This run uses the ASAP7 PDK with modified .lib files. The gates' delay, capacitance and power values were changed, so the results differ from those of the original ASAP7. The other PDK files (.lef, .gds, wire RC) are unchanged.

[config.mk]
export PLATFORM = asap7
export DESIGN_NAME = lstm_cell_update
export DESIGN_NICKNAME = d
export VERILOG_FILES = /design/src/rtl/lstm_cell_update.sv
export SDC_FILE = /design/constraint.sdc
export NUM_CORES = 2
export LEC_CHECK = 0
export BUFFER_PORTS_ARGS = -buffer_cell BUFx2_ASAP7_75t_R
export CORE_MARGIN = 0.5
export CORE_UTILIZATION = 58
export CORNER = WC
export DETAILED_ROUTE_END_ITERATION = 12
export PLACE_DENSITY_LB_ADDON = 0.25
export RECOVER_POWER = 25
export SYNTH_ARGS = -nofsm -noshare
export SYNTH_HDL_FRONTEND = slang
export SYNTH_SLANG_ARGS = --single-unit
export WC_NLDM_LIB_FILES = /design/modified/asap7sc7p5t_AO_RVT_SS_nldm_211120.lib /design/modified/asap7sc7p5t_INVBUF_RVT_SS_nldm_220122.lib /design/modified/asap7sc7p5t_OA_RVT_SS_nldm_211120.lib /design/modified/asap7sc7p5t_SIMPLE_RVT_SS_nldm_211120.lib /design/modified/asap7sc7p5t_SEQ_RVT_SS_nldm_220123.lib
[constraint.sdc]
# times in ps, capacitances in fF
create_clock -name clk -period 2740 [get_ports clk]
set_input_delay 0 -clock clk [delete_from_list [all_inputs] [get_ports clk]]
set_output_delay 0 -clock clk [all_outputs]
set_load 10 [all_outputs]
[src/rtl/lstm_cell_update.sv]
// LSTM cell-state/hidden update: activates the four serial gate words per hidden unit,
// updates the per-unit cell memory and emits h/c three cycles after the o gate.
module lstm_cell_update #(
  parameter int D_WL   = 16,
  parameter int FL     = 12,
  parameter int HIDDEN = 32
) (
  input  logic                   clk,
  input  logic                   rst,
  input  logic signed [D_WL-1:0] d_in,
  input  logic                   in_valid,
  input  logic                   clear_state,
  output logic signed [D_WL-1:0] h_o,
  output logic signed [D_WL-1:0] c_o,
  output logic [7:0]             h_idx,
  output logic                   o_valid,
  output logic                   seq_done
);

  localparam int UW  = (HIDDEN > 1) ? $clog2(HIDDEN) : 1;
  localparam int P_W = 2*D_WL + 1;

  localparam logic signed [D_WL+1:0] SIG_HALF = (D_WL+2)'(64'sd1 <<< (FL-1));
  localparam logic signed [D_WL+1:0] SIG_ONE  = (D_WL+2)'(64'sd1 <<< FL);
  localparam logic signed [D_WL-1:0] ACT_ONE  = D_WL'(64'sd1 <<< FL);
  localparam logic signed [D_WL-1:0] ACT_NEG  = D_WL'(-(64'sd1 <<< FL));
  localparam logic signed [P_W-1:0]  C_MAX    = P_W'((64'sd1 <<< (D_WL-1)) - 64'sd1);
  localparam logic signed [P_W-1:0]  C_MIN    = P_W'(-(64'sd1 <<< (D_WL-1)));

  function automatic logic signed [P_W-1:0] sx(input logic signed [D_WL-1:0] x);
    return {{(P_W-D_WL){x[D_WL-1]}}, x};
  endfunction

  function automatic logic signed [D_WL-1:0] hard_sigmoid(input logic signed [D_WL-1:0] x);
    logic signed [D_WL+1:0] ext;
    logic signed [D_WL+1:0] y;
    ext = {{2{x[D_WL-1]}}, x};
    y   = (ext >>> 2) + SIG_HALF;
    if (y < 0)            return '0;
    else if (y > SIG_ONE) return ACT_ONE;
    else                  return y[D_WL-1:0];
  endfunction

  function automatic logic signed [D_WL-1:0] hard_tanh(input logic signed [D_WL-1:0] x);
    if (x > ACT_ONE)      return ACT_ONE;
    else if (x < ACT_NEG) return ACT_NEG;
    else                  return x;
  endfunction

  function automatic logic signed [D_WL-1:0] sat_cell(input logic signed [P_W-1:0] x);
    if (x > C_MAX)      return C_MAX[D_WL-1:0];
    else if (x < C_MIN) return C_MIN[D_WL-1:0];
    else                return x[D_WL-1:0];
  endfunction

  // h = (o * hardtanh(c)) >>> FL, keeping only the low D_WL bits
  function automatic logic signed [D_WL-1:0] scale_h(input logic signed [D_WL-1:0] o,
                                                     input logic signed [D_WL-1:0] c);
    logic signed [P_W-1:0] prod;
    logic signed [P_W-1:0] shifted;
    prod    = sx(o) * sx(hard_tanh(c));
    shifted = prod >>> FL;
    return shifted[D_WL-1:0];
  endfunction

  logic [1:0]             gsel;
  logic [UW-1:0]          uidx;
  logic                   accept;
  logic signed [D_WL-1:0] act_p0;
  logic signed [D_WL-1:0] i_p0, f_p0, g_p0;

  logic signed [D_WL-1:0] o_p1, i_p1, f_p1, g_p1, c_prev_p1;
  logic [UW-1:0]          idx_p1;
  logic                   vld_p1;
  logic signed [P_W-1:0]  csum;
  logic signed [D_WL-1:0] c_new;

  logic signed [D_WL-1:0] o_p2, c_new_p2;
  logic [UW-1:0]          idx_p2;
  logic                   vld_p2;

  logic signed [D_WL-1:0] c_mem [HIDDEN];

  assign accept = in_valid & ~clear_state;
  assign act_p0 = (gsel == 2'd2) ? hard_tanh(d_in) : hard_sigmoid(d_in);
  assign csum   = sx(f_p1) * sx(c_prev_p1) + sx(i_p1) * sx(g_p1);
  assign c_new  = sat_cell(csum >>> FL);

  // p0 -> p1: o gate accepted, snapshot gates and the unit's previous cell state
  always_ff @(posedge clk) begin
    if (accept && gsel == 2'd3) begin
      o_p1      <= act_p0;
      i_p1      <= i_p0;
      f_p1      <= f_p0;
      g_p1      <= g_p0;
      c_prev_p1 <= c_mem[uidx];
      idx_p1    <= uidx;
    end
    // p1 -> p2: new cell state
    if (vld_p1) begin
      o_p2     <= o_p1;
      c_new_p2 <= c_new;
      idx_p2   <= idx_p1;
    end
  end

  always_ff @(posedge clk or posedge rst) begin
    if (rst) begin
      gsel     <= '0;
      uidx     <= '0;
      i_p0     <= '0;
      f_p0     <= '0;
      g_p0     <= '0;
      vld_p1   <= 1'b0;
      vld_p2   <= 1'b0;
      h_o      <= '0;
      c_o      <= '0;
      h_idx    <= '0;
      o_valid  <= 1'b0;
      seq_done <= 1'b0;
      for (int n = 0; n < HIDDEN; n++) c_mem[n] <= '0;
    end else if (clear_state) begin
      gsel     <= '0;
      uidx     <= '0;
      vld_p1   <= 1'b0;
      vld_p2   <= 1'b0;
      o_valid  <= 1'b0;
      seq_done <= 1'b0;
      for (int n = 0; n < HIDDEN; n++) c_mem[n] <= '0;
    end else begin
      if (accept) begin
        gsel <= gsel + 2'd1;
        case (gsel)
          2'd0:    i_p0 <= act_p0;
          2'd1:    f_p0 <= act_p0;
          2'd2:    g_p0 <= act_p0;
          default: begin
            if (uidx == UW'(HIDDEN-1)) uidx <= '0;
            else                       uidx <= uidx + UW'(1);
          end
        endcase
      end
      vld_p1 <= accept && (gsel == 2'd3);
      vld_p2 <= vld_p1;
      if (vld_p1) c_mem[idx_p1] <= c_new;
      // p2 -> output
      o_valid  <= vld_p2;
      seq_done <= vld_p2 && (idx_p2 == UW'(HIDDEN-1));
      if (vld_p2) begin
        h_o   <= scale_h(o_p2, c_new_p2);
        c_o   <= c_new_p2;
        h_idx <= 8'(idx_p2);
      end
    end
  end

endmodule

[asap7_excerpts/config.mk]
# From asap7/config.mk (excerpt)
# The design's config.mk overrides what is set with ?=.
export DONT_USE_CELLS          = *x1p*_ASAP7* *xp*_ASAP7*
export DONT_USE_CELLS          += SDF* ICG*
export IO_PLACER_H             ?= M4
export IO_PLACER_V             ?= M5
export MIN_ROUTING_LAYER       ?= M2
export MIN_CLK_ROUTING_LAYER   ?= M4
export MAX_ROUTING_LAYER       ?= M7
[asap7_excerpts/tech.lef]
# From asap7/lef/asap7_tech_1x_201209.lef (excerpt)
LAYER M2
  TYPE ROUTING ;
  DIRECTION HORIZONTAL ;
  WIDTH 0.018 ;
  PITCH 0.045 0.036 ;
END M2
LAYER M3
  TYPE ROUTING ;
  DIRECTION VERTICAL ;
  PITCH 0.036 ;
  WIDTH 0.018 ;
END M3
LAYER M4
  TYPE ROUTING ;
  DIRECTION HORIZONTAL ;
  PITCH 0.048 ;
  WIDTH 0.024 ;
END M4
LAYER M5
  TYPE ROUTING ;
  DIRECTION VERTICAL ;
  PITCH 0.048 ;
  WIDTH 0.024 ;
END M5
LAYER M6
  TYPE ROUTING ;
  DIRECTION HORIZONTAL ;
  PITCH 0.064 ;
  WIDTH 0.032 ;
END M6
LAYER M7
  TYPE ROUTING ;
  DIRECTION VERTICAL ;
  PITCH 0.064 ;
  WIDTH 0.032 ;
  TYPE ROUTING ;
  DIRECTION VERTICAL ;
END M7
# From asap7/lef/asap7sc7p5t_28_R_1x_220121a.lef (excerpt)
SITE asap7sc7p5t
  CLASS CORE ;
  SIZE 0.054 BY 0.270 ;
END asap7sc7p5t
[asap7_excerpts/setRC.tcl]
# From asap7/setRC.tcl (excerpt)
# kohm/um and fF/um, for estimates until the routed wires are extracted.
set_layer_rc -layer M2 -resistance 4.62311E-02 -capacitance 1.84542E-01
set_layer_rc -layer M3 -resistance 3.63251E-02 -capacitance 1.53955E-01
set_layer_rc -layer M4 -resistance 2.03083E-02 -capacitance 1.89434E-01
set_layer_rc -layer M5 -resistance 1.93005E-02 -capacitance 1.71593E-01
set_layer_rc -layer M6 -resistance 1.18619E-02 -capacitance 1.76146E-01
set_layer_rc -layer M7 -resistance 1.25311E-02 -capacitance 1.47030E-01
set_wire_rc -signal -resistance 3.23151E-02 -capacitance 1.73323E-01
set_wire_rc -clock -resistance 5.13971E-02 -capacitance 1.44549E-01
[asap7_excerpts/modified/cells.lib]
/* Modified .lib (not the original ASAP7 values) */
/* Excerpt of the modified library that the flow read. Cells: for some kinds of gate, the type with
   the most instances after synthesis. It also covers part of the worst setup path after synthesis.
   Some of that path's arcs have their delay table, with only the index points near the path's slews
   and loads. Where several tables fit an arc's edges, the slowest sets its delay; tables that set
   no delay on this path are left out. The other tables are samples, cut to their first index
   points. Units and nominal conditions, the same in each file, are given once. Other cells,
   attributes and tables are omitted. */
/* /design/modified/asap7sc7p5t_AO_RVT_SS_nldm_211120.lib (modified) */
library (asap7sc7p5t_AO_RVT_SS_nldm_211120) {
  delay_model : table_lookup;
  capacitive_load_unit (1,ff);
  leakage_power_unit : "1pW";
  time_unit : "1ps";
  voltage_unit : "1V";
  nom_voltage : 0.63;
  lu_table_template (delay_template_7x7_x1) {
    variable_1 : input_net_transition;
    variable_2 : total_output_net_capacitance;
  }
  cell (AO21x1_ASAP7_75t_R) {
    area : 0.08748;
    leakage_power () {
      value : 2521;
    }
    pin (Y) {
      direction : output;
      function : "(A1 * A2) + (B)";
    }
    pin (A1) {
      direction : input;
      capacitance : 0.43733;
    }
    pin (A2) {
      direction : input;
      capacitance : 0.449014;
    }
    pin (B) {
      direction : input;
      capacitance : 0.44977;
    }
  }
  cell (AO21x2_ASAP7_75t_R) {
    area : 0.10206;
    pin (Y) {
      direction : output;
      function : "(A1 * A2) + (B)";
      timing () {
        related_pin : "B";
        timing_sense : positive_unate;
        timing_type : combinational;
        when : "(!A1 * A2)";
        cell_fall (delay_template_7x7_x1) {
          index_1 ("20, 40, 80");
          index_2 ("1.44, 2.88, 5.76");
          values ( \
            "42.9336, 48.3722, 57.2769", \
            "47.9818, 53.3985, 62.2414", \
            "56.2418, 61.8774, 70.9722" \
          );
        }
      }
    }
    pin (A1) {
      direction : input;
      capacitance : 0.43771;
    }
    pin (A2) {
      direction : input;
      capacitance : 0.450233;
    }
    pin (B) {
      direction : input;
      capacitance : 0.450745;
    }
  }
}
/* /design/modified/asap7sc7p5t_INVBUF_RVT_SS_nldm_220122.lib (modified) */
library (asap7sc7p5t_INVBUF_RVT_SS_nldm_211120) {
  lu_table_template (delay_template_7x7_x1) {
    variable_1 : input_net_transition;
    variable_2 : total_output_net_capacitance;
  }
  power_lut_template (power_template_7x7_x1) {
    variable_1 : input_transition_time;
    variable_2 : total_output_net_capacitance;
  }
  cell (BUFx2_ASAP7_75t_R) {
    area : 0.0729;
    leakage_power () {
      value : 4469.58;
    }
    pin (Y) {
      direction : output;
      function : "A";
    }
    pin (A) {
      direction : input;
      capacitance : 0.61793;
    }
  }
  cell (BUFx3_ASAP7_75t_R) {
    area : 0.08748;
    pin (Y) {
      direction : output;
      function : "A";
      timing () {
        related_pin : "A";
        timing_sense : positive_unate;
        timing_type : combinational;
        cell_fall (delay_template_7x7_x1) {
          index_1 ("10, 20, 40, 80");
          index_2 ("2.88, 5.76, 11.52");
          values ( \
            "34.5895, 41.1322, 52.7234", \
            "38.8325, 45.3913, 56.9921", \
            "46.8678, 53.4513, 65.0473", \
            "59.5319, 66.4036, 78.2587" \
          );
        }
      }
    }
    pin (A) {
      direction : input;
      capacitance : 0.717003;
    }
  }
  cell (INVx1_ASAP7_75t_R) {
    area : 0.04374;
    leakage_power () {
      value : 1265.81;
    }
    pin (Y) {
      direction : output;
      function : "!A";
      timing () {
        related_pin : "A";
        timing_sense : negative_unate;
        timing_type : combinational;
        cell_rise (delay_template_7x7_x1) {
          index_1 ("5, 10, 20");
          index_2 ("0.72, 1.44, 2.88");
          values ( \
            "10.2341, 15.062, 24.5951", \
            "12.0567, 16.9179, 26.4618", \
            "15.6663, 20.6297, 30.1951" \
          );
        }
      }
      internal_power () {
        related_pin : "A";
        rise_power (power_template_7x7_x1) {
          index_1 ("5, 10, 20");
          index_2 ("0.72, 1.44, 2.88");
          values ( \
            "0.122724, 0.124619, 0.125966", \
            "0.119216, 0.121917, 0.123504", \
            "0.115196, 0.117063, 0.119053" \
          );
        }
      }
    }
    pin (A) {
      direction : input;
      capacitance : 0.567191;
    }
  }
}
/* /design/modified/asap7sc7p5t_OA_RVT_SS_nldm_211120.lib (modified) */
library (asap7sc7p5t_OA_RVT_SS_nldm_211120) {
  lu_table_template (delay_template_7x7_x1) {
    variable_1 : input_net_transition;
    variable_2 : total_output_net_capacitance;
  }
  cell (OAI22x1_ASAP7_75t_R) {
    area : 0.1458;
    leakage_power () {
      value : 4818.26;
    }
    pin (Y) {
      direction : output;
      function : "(!A1 * !A2) + (!B1 * !B2)";
      timing () {
        related_pin : "B2";
        timing_sense : negative_unate;
        timing_type : combinational;
        when : "(A1 * A2 * !B1)";
        cell_rise (delay_template_7x7_x1) {
          index_1 ("20, 40, 80");
          index_2 ("0.72, 1.44");
          values ( \
            "17.8128, 21.5545", \
            "22.5883, 26.8192", \
            "29.0267, 34.6041" \
          );
        }
      }
    }
    pin (A1) {
      direction : input;
      capacitance : 0.917327;
    }
    pin (A2) {
      direction : input;
      capacitance : 1.04605;
    }
    pin (B1) {
      direction : input;
      capacitance : 0.837162;
    }
    pin (B2) {
      direction : input;
      capacitance : 0.965777;
    }
  }
}
/* /design/modified/asap7sc7p5t_SIMPLE_RVT_SS_nldm_211120.lib (modified) */
library (asap7sc7p5t_SIMPLE_RVT_SS_nldm_211120) {
  lu_table_template (delay_template_7x7_x1) {
    variable_1 : input_net_transition;
    variable_2 : total_output_net_capacitance;
  }
  power_lut_template (power_template_7x7_x1) {
    variable_1 : input_transition_time;
    variable_2 : total_output_net_capacitance;
  }
  cell (AND2x2_ASAP7_75t_R) {
    area : 0.08748;
    leakage_power () {
      value : 5849.41;
    }
    pin (Y) {
      direction : output;
      function : "(A * B)";
      timing () {
        related_pin : "A";
        timing_sense : positive_unate;
        timing_type : combinational;
        cell_rise (delay_template_7x7_x1) {
          index_1 ("5, 10");
          index_2 ("1.44, 2.88, 5.76");
          values ( \
            "22.382, 26.8698, 34.7742", \
            "23.5098, 27.9955, 35.9054" \
          );
        }
      }
    }
    pin (A) {
      direction : input;
      capacitance : 0.528045;
    }
    pin (B) {
      direction : input;
      capacitance : 0.578658;
    }
  }
  cell (FAx1_ASAP7_75t_R) {
    area : 0.20412;
    leakage_power () {
      value : 3908.74;
    }
    pin (CON) {
      direction : output;
      function : "(!A * !B) + (!A * !CI) + (!B * !CI)";
      internal_power () {
        related_pin : "CI";
        when : "(!A * B)";
        rise_power (power_template_7x7_x1) {
          index_1 ("5, 10, 20");
          index_2 ("0.72, 1.44");
          values ( \
            "0.208319, 0.209061", \
            "0.207049, 0.208331", \
            "0.203824, 0.20542" \
          );
        }
      }
    }
    pin (SN) {
      direction : output;
      function : "(A * B * !CI) + (A * !B * CI) + (!A * B * CI) + (!A * !B * !CI)";
      timing () {
        related_pin : "CON";
        timing_sense : negative_unate;
        timing_type : combinational_fall;
        when : "(A * B * !CI)";
        cell_fall (delay_template_7x7_x1) {
          index_1 ("40, 80, 160");
          index_2 ("0.72, 1.44");
          values ( \
            "20.4184, 25.6335", \
            "27.2303, 34.4372", \
            "36.0339, 46.1488" \
          );
        }
      }
    }
    pin (A) {
      direction : input;
      capacitance : 1.39558;
    }
    pin (B) {
      direction : input;
      capacitance : 1.52701;
    }
    pin (CI) {
      direction : input;
      capacitance : 1.15876;
    }
  }
  cell (NAND2x1_ASAP7_75t_R) {
    area : 0.08748;
    leakage_power () {
      value : 1744.03;
    }
    pin (Y) {
      direction : output;
      function : "(!A) + (!B)";
      timing () {
        related_pin : "A";
        timing_sense : negative_unate;
        timing_type : combinational;
        cell_rise (delay_template_7x7_x1) {
          index_1 ("5, 10");
          index_2 ("0.72, 1.44");
          values ( \
            "19.4741, 25.6491", \
            "21.6132, 27.8412" \
          );
        }
      }
    }
    pin (A) {
      direction : input;
      capacitance : 0.758417;
    }
    pin (B) {
      direction : input;
      capacitance : 0.758044;
    }
  }
  cell (NOR2x1_ASAP7_75t_R) {
    area : 0.08748;
    leakage_power () {
      value : 1934.12;
    }
    pin (Y) {
      direction : output;
      function : "(!A * !B)";
      timing () {
        related_pin : "B";
        timing_sense : negative_unate;
        timing_type : combinational;
        cell_fall (delay_template_7x7_x1) {
          index_1 ("20, 40");
          index_2 ("1.44, 2.88");
          values ( \
            "21.2091, 29.0491", \
            "28.3819, 37.3227" \
          );
        }
      }
    }
    pin (A) {
      direction : input;
      capacitance : 1.06243;
    }
    pin (B) {
      direction : input;
      capacitance : 1.07989;
    }
  }
  cell (OR3x1_ASAP7_75t_R) {
    area : 0.08748;
    leakage_power () {
      value : 3172.59;
    }
    pin (Y) {
      direction : output;
      function : "(A) + (B) + (C)";
      timing () {
        related_pin : "A";
        timing_sense : positive_unate;
        timing_type : combinational;
        cell_rise (delay_template_7x7_x1) {
          index_1 ("5, 10, 20");
          index_2 ("0.72, 1.44, 2.88");
          values ( \
            "16.9407, 21.2324, 29.4562", \
            "18.4765, 22.7893, 31.0518", \
            "21.5392, 25.8291, 33.9977" \
          );
        }
      }
    }
    pin (A) {
      direction : input;
      capacitance : 0.499753;
    }
    pin (B) {
      direction : input;
      capacitance : 0.464922;
    }
    pin (C) {
      direction : input;
      capacitance : 0.465396;
    }
  }
  cell (TIEHIx1_ASAP7_75t_R) {
    area : 0.04374;
    leakage_power () {
      value : 2.58431;
    }
    pin (H) {
      direction : output;
      function : "1";
    }
  }
  cell (XNOR2x2_ASAP7_75t_R) {
    area : 0.16038;
    leakage_power () {
      value : 7019.11;
    }
    pin (Y) {
      direction : output;
      function : "(A * B) + (!A * !B)";
      timing () {
        related_pin : "A";
        timing_sense : negative_unate;
        timing_type : combinational;
        when : "!B";
        cell_fall (delay_template_7x7_x1) {
          index_1 ("40, 80, 160");
          index_2 ("1.44, 2.88");
          values ( \
            "82.0035, 89.3389", \
            "93.6347, 101.017", \
            "110.697, 118.011" \
          );
        }
      }
    }
    pin (A) {
      direction : input;
      capacitance : 1.01045;
    }
    pin (B) {
      direction : input;
      capacitance : 0.961846;
    }
  }
}
/* /design/modified/asap7sc7p5t_SEQ_RVT_SS_nldm_220123.lib (modified) */
library (asap7sc7p5t_SEQ_RVT_SS_nldm_220123) {
  lu_table_template (delay_template_7x7) {
    variable_1 : input_net_transition;
    variable_2 : total_output_net_capacitance;
  }
  power_lut_template (passive_power_template_7x1) {
    variable_1 : input_transition_time;
  }
  cell (DFFASRHQNx1_ASAP7_75t_R) {
    area : 0.37908;
    leakage_power () {
      value : 5566.1;
    }
    pin (QN) {
      direction : output;
      function : "IQN";
    }
    pin (CLK) {
      direction : input;
      capacitance : 0.447001;
      internal_power () {
        when : "(!D * !RESETN * !SETN * !QN)";
        rise_power (passive_power_template_7x1) {
          index_1 ("5, 10");
          values ( \
            "0.286562, 0.28444" \
          );
        }
      }
    }
    pin (D) {
      direction : input;
      capacitance : 0.543645;
    }
    pin (RESETN) {
      direction : input;
      capacitance : 0.725146;
    }
    pin (SETN) {
      direction : input;
      capacitance : 1.0572;
    }
    ff (IQN,IQNN) {
      clear : "!SETN";
      clocked_on : "CLK";
      next_state : "!D";
      preset : "!RESETN";
    }
  }
  cell (DFFHQNx1_ASAP7_75t_R) {
    area : 0.2916;
    pin (QN) {
      direction : output;
      function : "IQN";
      timing () {
        related_pin : "CLK";
        timing_sense : non_unate;
        timing_type : rising_edge;
        cell_rise (delay_template_7x7) {
          index_1 ("5, 10, 20");
          index_2 ("0.72, 1.44");
          values ( \
            "70.2714, 78.0654", \
            "72.1145, 79.9032", \
            "75.8683, 83.652" \
          );
        }
      }
    }
    pin (CLK) {
      direction : input;
      capacitance : 0.460037;
    }
    pin (D) {
      direction : input;
      capacitance : 0.540468;
    }
    ff (IQN,IQNN) {
      clocked_on : "CLK";
      next_state : "!D";
    }
  }
}
The following results are with the modified .lib, not the original.
Yosys cells after proc, flatten, opt, wreduce, memory -nomap -nowiden
Index checks and enable logic that the tools add are counted.
{"block": "totals", "ff_bits": 730, "output_inout_bits": 42, "input_bits": 20}
{"block": "classes", "eq_ne": 6, "mux": 29, "multipliers": 3, "n_reduce_logical": 12, "n_bitwise": 4, "addsub": 4, "n_lt_le_gt_ge": 11}
{"operator": "two-way mux 512 bit", "count": 2}
{"operator": "bitwise mux 512 bit", "count": 1}
{"operator": "two-way mux 16 bit", "count": 14}
{"operator": "binary-select mux 16 bit (select 5 bit)", "count": 1}
{"operator": "demux 16 bit (select 5 bit)", "count": 1}
{"operator": "multiplier 16 x 16 -> 32 bit", "count": 2}
{"operator": "adder 32 x 32 -> 33 bit", "count": 1}
{"operator": "greater-than comparator 16 x 14 -> 1 bit, second input constant", "count": 2}
{"operator": "less-than comparator 16 x 13 -> 1 bit, second input constant", "count": 2}
{"operator": "multiplier 16 x 16 -> 28 bit", "count": 1}
{"operator": "greater-than comparator 21 x 16 -> 1 bit, second input constant", "count": 1}
{"operator": "less-than comparator 21 x 16 -> 1 bit, second input constant", "count": 1}
{"operator": "two-way mux 5 bit", "count": 4}
{"operator": "adder 14 x 13 -> 15 bit, second input constant", "count": 1}
{"operator": "greater-than comparator 15 x 14 -> 1 bit, second input constant", "count": 1}
{"operator": "less-than comparator 15 x 1 -> 1 bit, second input constant", "count": 1}
{"operator": ">= comparator 6 bit, second input constant", "count": 2}
{"operator": "inverter 5 -> 6 bit", "count": 2}
{"operator": "== test 5 bit, second input constant", "count": 2}
{"operator": "AND reduction 3 bit", "count": 3}
{"operator": "less-than comparator 6 x 1 -> 1 bit, second input constant", "count": 1}
{"operator": "adder 5 x 1 -> 5 bit, second input constant", "count": 1}
{"operator": "== test 2 bit, second input constant", "count": 2}
{"operator": "two-way mux 1 bit", "count": 4}
{"operator": "other kinds (11)", "count": 16}

Depth between registers and ports, before layout
{"block": "logic_depth", "word_depth": 8, "mapped_depth": 37, "ltp_nobuf": 31}

Worst setup path before layout
Ideal clock, no wire load.
{"block": "synth_timing", "path_type": "reg-to-reg", "startpoint": "register g_p1[2]", "endpoint": "register c_mem[100] (netlist name)", "period_less_slack_ps": 1961.3, "required_ps": 2700.2, "setup_time_ps": 39.8, "slack_ps": 778.7, "arrival_time_ps": 1921.5, "stages_incl_launch_ff": 31, "path_cell_list": "DFFHQNx1 -> BUFx2 -> XNOR2x2 -> XNOR2x2 -> NOR2x1 -> BUFx2 -> XOR2x2 -> FAx1 -> XOR2x2 -> XNOR2x2 -> FAx1 -> INVx1 -> FAx1 -> FAx1 -> INVx1 -> FAx1 -> XNOR2x2 -> XNOR2x2 -> XNOR2x2 -> XNOR2x2 -> XNOR2x2 -> XNOR2x1 -> XNOR2x1 -> XNOR2x1 -> XNOR2x2 -> AO21x2 -> BUFx3 -> OA21x2 -> BUFx3 -> BUFx4f -> OAI22x1"}
{"block": "synth_via", "elab_chain_cells": 8}
{"item": "from (decl)", "line_no": "72", "source": "logic signed [D_WL-1:0] o_p1, i_p1, f_p1, g_p1, c_prev_p1;"}
{"item": "from (signal assigned)", "line_no": "95", "source": "g_p1 <= g_p0;"}
{"item": "multiplier 16 x 16 -> 32 bit *", "line_no": "86", "source": "assign csum = sx(f_p1) * sx(c_prev_p1) + sx(i_p1) * sx(g_p1);"}
{"item": "adder 32 x 32 -> 33 bit *", "line_no": "86"}
{"item": "less-than comparator 21 x 16 -> 1 bit", "line_no": "52", "source": "else if (x < C_MIN) return C_MIN[D_WL-1:0];"}
{"item": "two-way mux 16 bit", "line_no": "52"}
{"item": "two-way mux 16 bit *", "line_no": "51", "source": "if (x > C_MAX) return C_MAX[D_WL-1:0];"}
{"item": "bitwise mux 512 bit *", "line_no": "145", "source": "if (vld_p1) c_mem[idx_p1] <= c_new;"}
{"item": "two-way mux 512 bit *", "line_no": "145"}
{"item": "two-way mux 512 bit *", "line_no": "122", "source": "end else if (clear_state) begin"}
{"item": "to (signal, indexed assignment)", "line_no": "145"}
{"item": "to (decl)", "line_no": "82", "source": "logic signed [D_WL-1:0] c_mem [HIDDEN];"}
Every way passes the cells marked *; elsewhere a longest branch is shown, timed or not. The select of a mux whose other input is x is not followed.
A chain may end at the register's enable or synchronous reset.

Final worst setup path
{"block": "layout_timing", "startpoint": "register g_p1[1]", "endpoint": "register c_mem[491] (netlist name)"}
Same word-level chain as after synthesis.

The excerpt's cells in the synthesized netlist
{"cell": "INVx1", "count": 1586, "total_area_um2": 69.372}
{"cell": "FAx1", "count": 718, "total_area_um2": 146.558}
{"cell": "DFFASRHQNx1", "count": 602, "total_area_um2": 228.206}
{"cell": "NOR2x1", "count": 583, "total_area_um2": 51.001}
{"cell": "BUFx2", "count": 557, "total_area_um2": 40.605}
{"cell": "OAI22x1", "count": 452, "total_area_um2": 65.902}
{"cell": "NAND2x1", "count": 411, "total_area_um2": 35.954}
{"cell": "OR3x1", "count": 282, "total_area_um2": 24.669}
{"cell": "XNOR2x2", "count": 213, "total_area_um2": 34.161}
{"cell": "AND2x2", "count": 149, "total_area_um2": 13.035}
{"cell": "DFFHQNx1", "count": 112, "total_area_um2": 32.659}
{"cell": "AO21x1", "count": 102, "total_area_um2": 8.923}
{"cell": "BUFx3", "count": 12, "total_area_um2": 1.050}
{"cell": "AO21x2", "count": 1, "total_area_um2": 0.102}
{"cell": "TIEHIx1", "count": 1, "total_area_um2": 0.044}
{"cell": "other types (26)", "count": 1194, "total_area_um2": 137.212}
{"cell": "all cells", "count": 6975, "total_area_um2": 889.453}

Cell delays on the worst setup path before layout
Ideal clock, no wire load.
{"block": "synth_path_start", "path_type": "reg-to-reg", "launch_clk_at_ps": 0.0}
{"cell": "DFFHQNx1", "arc": "CLK->QN", "edge_in_out": "rise->rise", "input_transition_ps": 0.0, "load_cap_fF": 0.62, "arc_delay_ps": 67.3}
{"cell": "BUFx2", "arc": "A->Y", "edge_in_out": "rise->rise", "input_transition_ps": 27.0, "load_cap_fF": 6.89, "arc_delay_ps": 59.0}
{"cell": "XNOR2x2", "arc": "A->Y", "edge_in_out": "rise->fall", "input_transition_ps": 62.9, "load_cap_fF": 0.87, "arc_delay_ps": 85.7}
{"cell": "XNOR2x2", "arc": "B->Y", "edge_in_out": "fall->rise", "input_transition_ps": 21.7, "load_cap_fF": 1.08, "arc_delay_ps": 60.7}
{"cell": "NOR2x1", "arc": "B->Y", "edge_in_out": "rise->fall", "input_transition_ps": 24.2, "load_cap_fF": 1.48, "arc_delay_ps": 23.0}
{"cell": "BUFx2", "arc": "A->Y", "edge_in_out": "fall->fall", "input_transition_ps": 36.9, "load_cap_fF": 7.58, "arc_delay_ps": 64.9}
{"cell": "XOR2x2", "arc": "A->Y", "edge_in_out": "fall->rise", "input_transition_ps": 51.5, "load_cap_fF": 10.31, "arc_delay_ps": 122.3}
{"cell": "FAx1", "arc": "B->SN", "edge_in_out": "rise->fall", "input_transition_ps": 106.7, "load_cap_fF": 4.97, "arc_delay_ps": 183.8}
{"cell": "XOR2x2", "arc": "B->Y", "edge_in_out": "fall->rise", "input_transition_ps": 132.2, "load_cap_fF": 0.96, "arc_delay_ps": 101.6}
{"cell": "XNOR2x2", "arc": "B->Y", "edge_in_out": "rise->fall", "input_transition_ps": 28.3, "load_cap_fF": 1.39, "arc_delay_ps": 76.6}
{"cell": "FAx1", "arc": "A->CON", "edge_in_out": "fall->rise", "input_transition_ps": 24.9, "load_cap_fF": 0.88, "arc_delay_ps": 31.5}
{"cell": "FAx1", "arc": "CON->SN", "edge_in_out": "rise->fall", "input_transition_ps": 53.6, "load_cap_fF": 0.57, "arc_delay_ps": 21.5}
{"cell": "[... 9 more ...]"}
{"cell": "XNOR2x2", "arc": "B->Y", "edge_in_out": "rise->fall", "input_transition_ps": 21.8, "load_cap_fF": 0.87, "arc_delay_ps": 71.5}
{"cell": "XNOR2x2", "arc": "B->Y", "edge_in_out": "fall->rise", "input_transition_ps": 21.2, "load_cap_fF": 1.56, "arc_delay_ps": 62.8}
{"cell": "XNOR2x1", "arc": "B->Y", "edge_in_out": "rise->rise", "input_transition_ps": 27.6, "load_cap_fF": 1.56, "arc_delay_ps": 49.2}
{"cell": "XNOR2x1", "arc": "B->Y", "edge_in_out": "rise->rise", "input_transition_ps": 53.5, "load_cap_fF": 1.56, "arc_delay_ps": 56.6}
{"cell": "XNOR2x1", "arc": "B->Y", "edge_in_out": "rise->rise", "input_transition_ps": 48.9, "load_cap_fF": 1.01, "arc_delay_ps": 52.2}
{"cell": "XNOR2x2", "arc": "A->Y", "edge_in_out": "rise->fall", "input_transition_ps": 41.0, "load_cap_fF": 1.52, "arc_delay_ps": 82.7}
{"cell": "AO21x2", "arc": "B->Y", "edge_in_out": "fall->fall", "input_transition_ps": 25.6, "load_cap_fF": 3.32, "arc_delay_ps": 51.1}
{"cell": "BUFx3", "arc": "A->Y", "edge_in_out": "fall->fall", "input_transition_ps": 27.7, "load_cap_fF": 4.89, "arc_delay_ps": 46.5}
{"cell": "OA21x2", "arc": "B->Y", "edge_in_out": "fall->fall", "input_transition_ps": 27.6, "load_cap_fF": 0.72, "arc_delay_ps": 24.9}
{"cell": "BUFx3", "arc": "A->Y", "edge_in_out": "fall->fall", "input_transition_ps": 11.7, "load_cap_fF": 6.13, "arc_delay_ps": 42.6}
{"cell": "BUFx4f", "arc": "A->Y", "edge_in_out": "fall->fall", "input_transition_ps": 32.0, "load_cap_fF": 9.56, "arc_delay_ps": 52.6}
{"cell": "OAI22x1", "arc": "B2->Y", "edge_in_out": "fall->rise", "input_transition_ps": 35.9, "load_cap_fF": 0.54, "arc_delay_ps": 20.6}
{"block": "synth_capture", "arrival_time_ps": 1921.5, "required_ps": 2700.2, "slack_ps": 778.7}

The following results are with the modified .lib, not the original.
==> metrics <==
Initial Utilization=58.5%; critical path class=flip-flop to flip-flop; outcome=finished with violations; CP startpoint kind=flip-flop; CTS Root Cell=BUFx8; M4 routed wirelength=3370 um; clock slew at reported path FFs=32 ps; Slew Viols, Final=433; total global routing overflow=0; Reg2Reg Depth=26; Die W=40.2 um; r2r endpoint=c_mem[491]; Final ANT Viol Nets=0; Layout area overhead=3.54%; DP Area=898 um^2; synth top area cells=DFFASRHQNx1, FAx1, INVx1; port bufs=58; Critical path origin=g_p1[1]; crit-path max FO=19; Via density=7.82; # rows=144; CP endpoint kind=flip-flop; starting DRC count in detailed routing=1623; Pre-Repair DR Iteration Count=5; GRT Total Usage=15.2%; GP Congestion=0.596; Setup Buffers After CTS=0; skew final=25.9 ps; CTS buffer count=37; HPWL after DPL=14300 um; Post-route DRC=0; Worst R2R Start=g_p1[1]; failing checks=max-slew violations; Mapped Cells=6975; largest net degree at the start of global routing=133; clk sinks=714; final period utilization=80.6%; setup TNS=0 ps; CTS max path bufs=3; max-cap violations=0; H-tree levels=2; yosys warns=1; # diodes=0; Core Area=1520 um^2; via count=60166; fin crit period=2207 ps; Cell Area, Synth=889 um^2; CTS tree=done; syn avg cell area=0.128 um^2; Rel. slew slack=-156%; leading area contributor after synthesis=DFFASRHQNx1; DP Worst Slack=567 ps; vias in the first global route=54154; Seq cells post-synth=714; final hold violation count=0; Hold Slack=11.7 ps; worst setup path end=c_mem[491]; post-route cell area=921 um^2; Req. time, crit path=2877 ps; RSZ-0062 raised after global routing=no; worst skew pair latency=189 ps; Worst Tran Pin Value=819 ps; Worst Path Arrival=2344 ps; die height=40.2 um; distinct cell type count after synthesis=41; worst reg-to-reg setup slack=533 ps; IO Count=62; Yosys top cell area share=25.7%; worst setup margin=533 ps; final setup vio count=0; routed wire length=20400 um; layout cell share with drive strength beyond 1=21.2%; fmax=453 MHz; Die ar.=1610 um^2; HP Class=input pin to flip-flop; Final #Nets=8041; first-pass GRT wire length=31000 um; Routed M2 length=6280 um; DR WL/cell=2.65 um; Seq/Total Area, Yosys=29.3%; M3 routed WL=10300 um
[layout by cell type (no fill, tap or decap), drive strengths merged, types with 7 or more instances in the layout]
master and count:
INV 1599, FA 718, DFFASRHQN 602, TIEHI 602, NOR2 583, OAI22 452, NAND2 411, BUF 337
OR3 282, OA211 281, XNOR2 220, OA21 182, AND2 149, AND3 135, XOR2 133, OR2 124
DFFHQN 112, AO21 103, MAJ 84, AO32 70, AOI21 59, OR4 23, AO22 16, OAI21 12
AND4 7
[synth_stat cells]
master and count:
INVx1 1586, FAx1 718, DFFASRHQNx1 602, NOR2x1 583, BUFx2 557, OAI22x1 452, NAND2x1 411, OR3x1 282
OA211x2 281, XNOR2x2 213, OA21x2 182, AND2x2 149, AND3x1 135, XOR2x2 133, OR2x2 124, DFFHQNx1 112
AO21x1 102, MAJx2 84, AO32x1 70, AOI21x1 59, BUFx4f 33, OR4x1 23, AO22x1 16, BUFx3 12
OAI21x1 12, AND4x1 7, XNOR2x1 7, OR5x1 5, AO221x1 4, AOI211x1 4, OA22x2 3, AND5x1 2
AO211x2 2, AOI22x1 2, NOR3x1 2, AO21x2 1, AO222x2 1, NAND3x1 1, OA222x2 1, TIEHIx1 1
TIELOx1 1
[through the flow]
step	utilization, %	instances
2_1_floorplan	-	7578
3_3_place_gp	59.1	7547
3_5_place_dp	59.1	7547
4_1_cts	60.6	7692
5_1_grt	60.6	7693
6_report	60.6	7693
[metal layers]
layer | up-vias | global-route usage (%) | part of all wire, %
M7 | - | 0 | 0
M6 | 0 | 0 | 0.015
M2 | 34604 | 36.5 | 31
M1 | 20071 | - | -
M5 | 8 | 2.02 | 2.0
M4 | 322 | 4.14 | 17
M3 | 5161 | 31.8 | 51
[flip-flops by register name, indices dropped and copies added (netlist names), 14 cells and up]
register / count
c_mem: 512
c_new_p2: 16
c_o: 16
c_prev_p1: 16
f_p0: 14
f_p1: 14
g_p0: 14
g_p1: 14
h_o: 16
i_p0: 14
i_p1: 14
o_p1: 14
o_p2: 14
[critical path, stage by stage (launching register included)]
cell and delay (ps):
DFFHQNx1 80, BUFx2 107, XNOR2x2 113, NOR2x1 84, XOR2x2 131, FAx1 206, XOR2x2 109, XNOR2x2 78
FAx1 58, INVx1 34, FAx1 88, FAx1 69, INVx1 28, FAx1 28, XNOR2x2 67, XNOR2x2 73
XNOR2x2 62, XNOR2x2 72, XNOR2x2 64, XNOR2x1 50, XNOR2x1 63, XNOR2x1 57, XNOR2x2 89, AO21x2 80
OA21x2 74, BUFx2 121, OAI22x1 40
[repair_timing]
action                     CTS  global route
setup endpoints to repair    0             0
hold endpoints to repair   405             1
hold buffers                77             1
[cells by family after synthesis]
kind of cell	synth area share [%]
buffers and inverters	12.9
and+or+nand+nor	17.1
AOI/OAI and AO/OA	16.6
adders and majority gates	17.7
DFF	29.3
xor gates and xnor gates	6.38
other	0.00984
[how the worst min path moves through the flow]
stage	start	end	cells after the start
CTS	d_in[5]	i_p0[5]	6
floorplan	d_in[15]	g_p0[14]	1
detailed placement	d_in[15]	g_p0[14]	2
finish	d_in[7]	i_p0[5]	6
global placement	in_valid	gsel[0]	3
global route	d_in[7]	i_p0[5]	6
[layout make-up]
cell class              count  area, um^2
tie cells                 605        26.5
well taps                 361        10.5
fillers                  7908         599
repair buffers            288        21.8
flip-flops and latches    714         261
clock buffers              49        14.2
inverters                1586        69.5
clock inverters            19        3.50
multi-input cells        4071         514
Power is left out: the tool's default activity adds up to more than one toggle a clock period on the data nets, which glitch-free logic cannot reach.
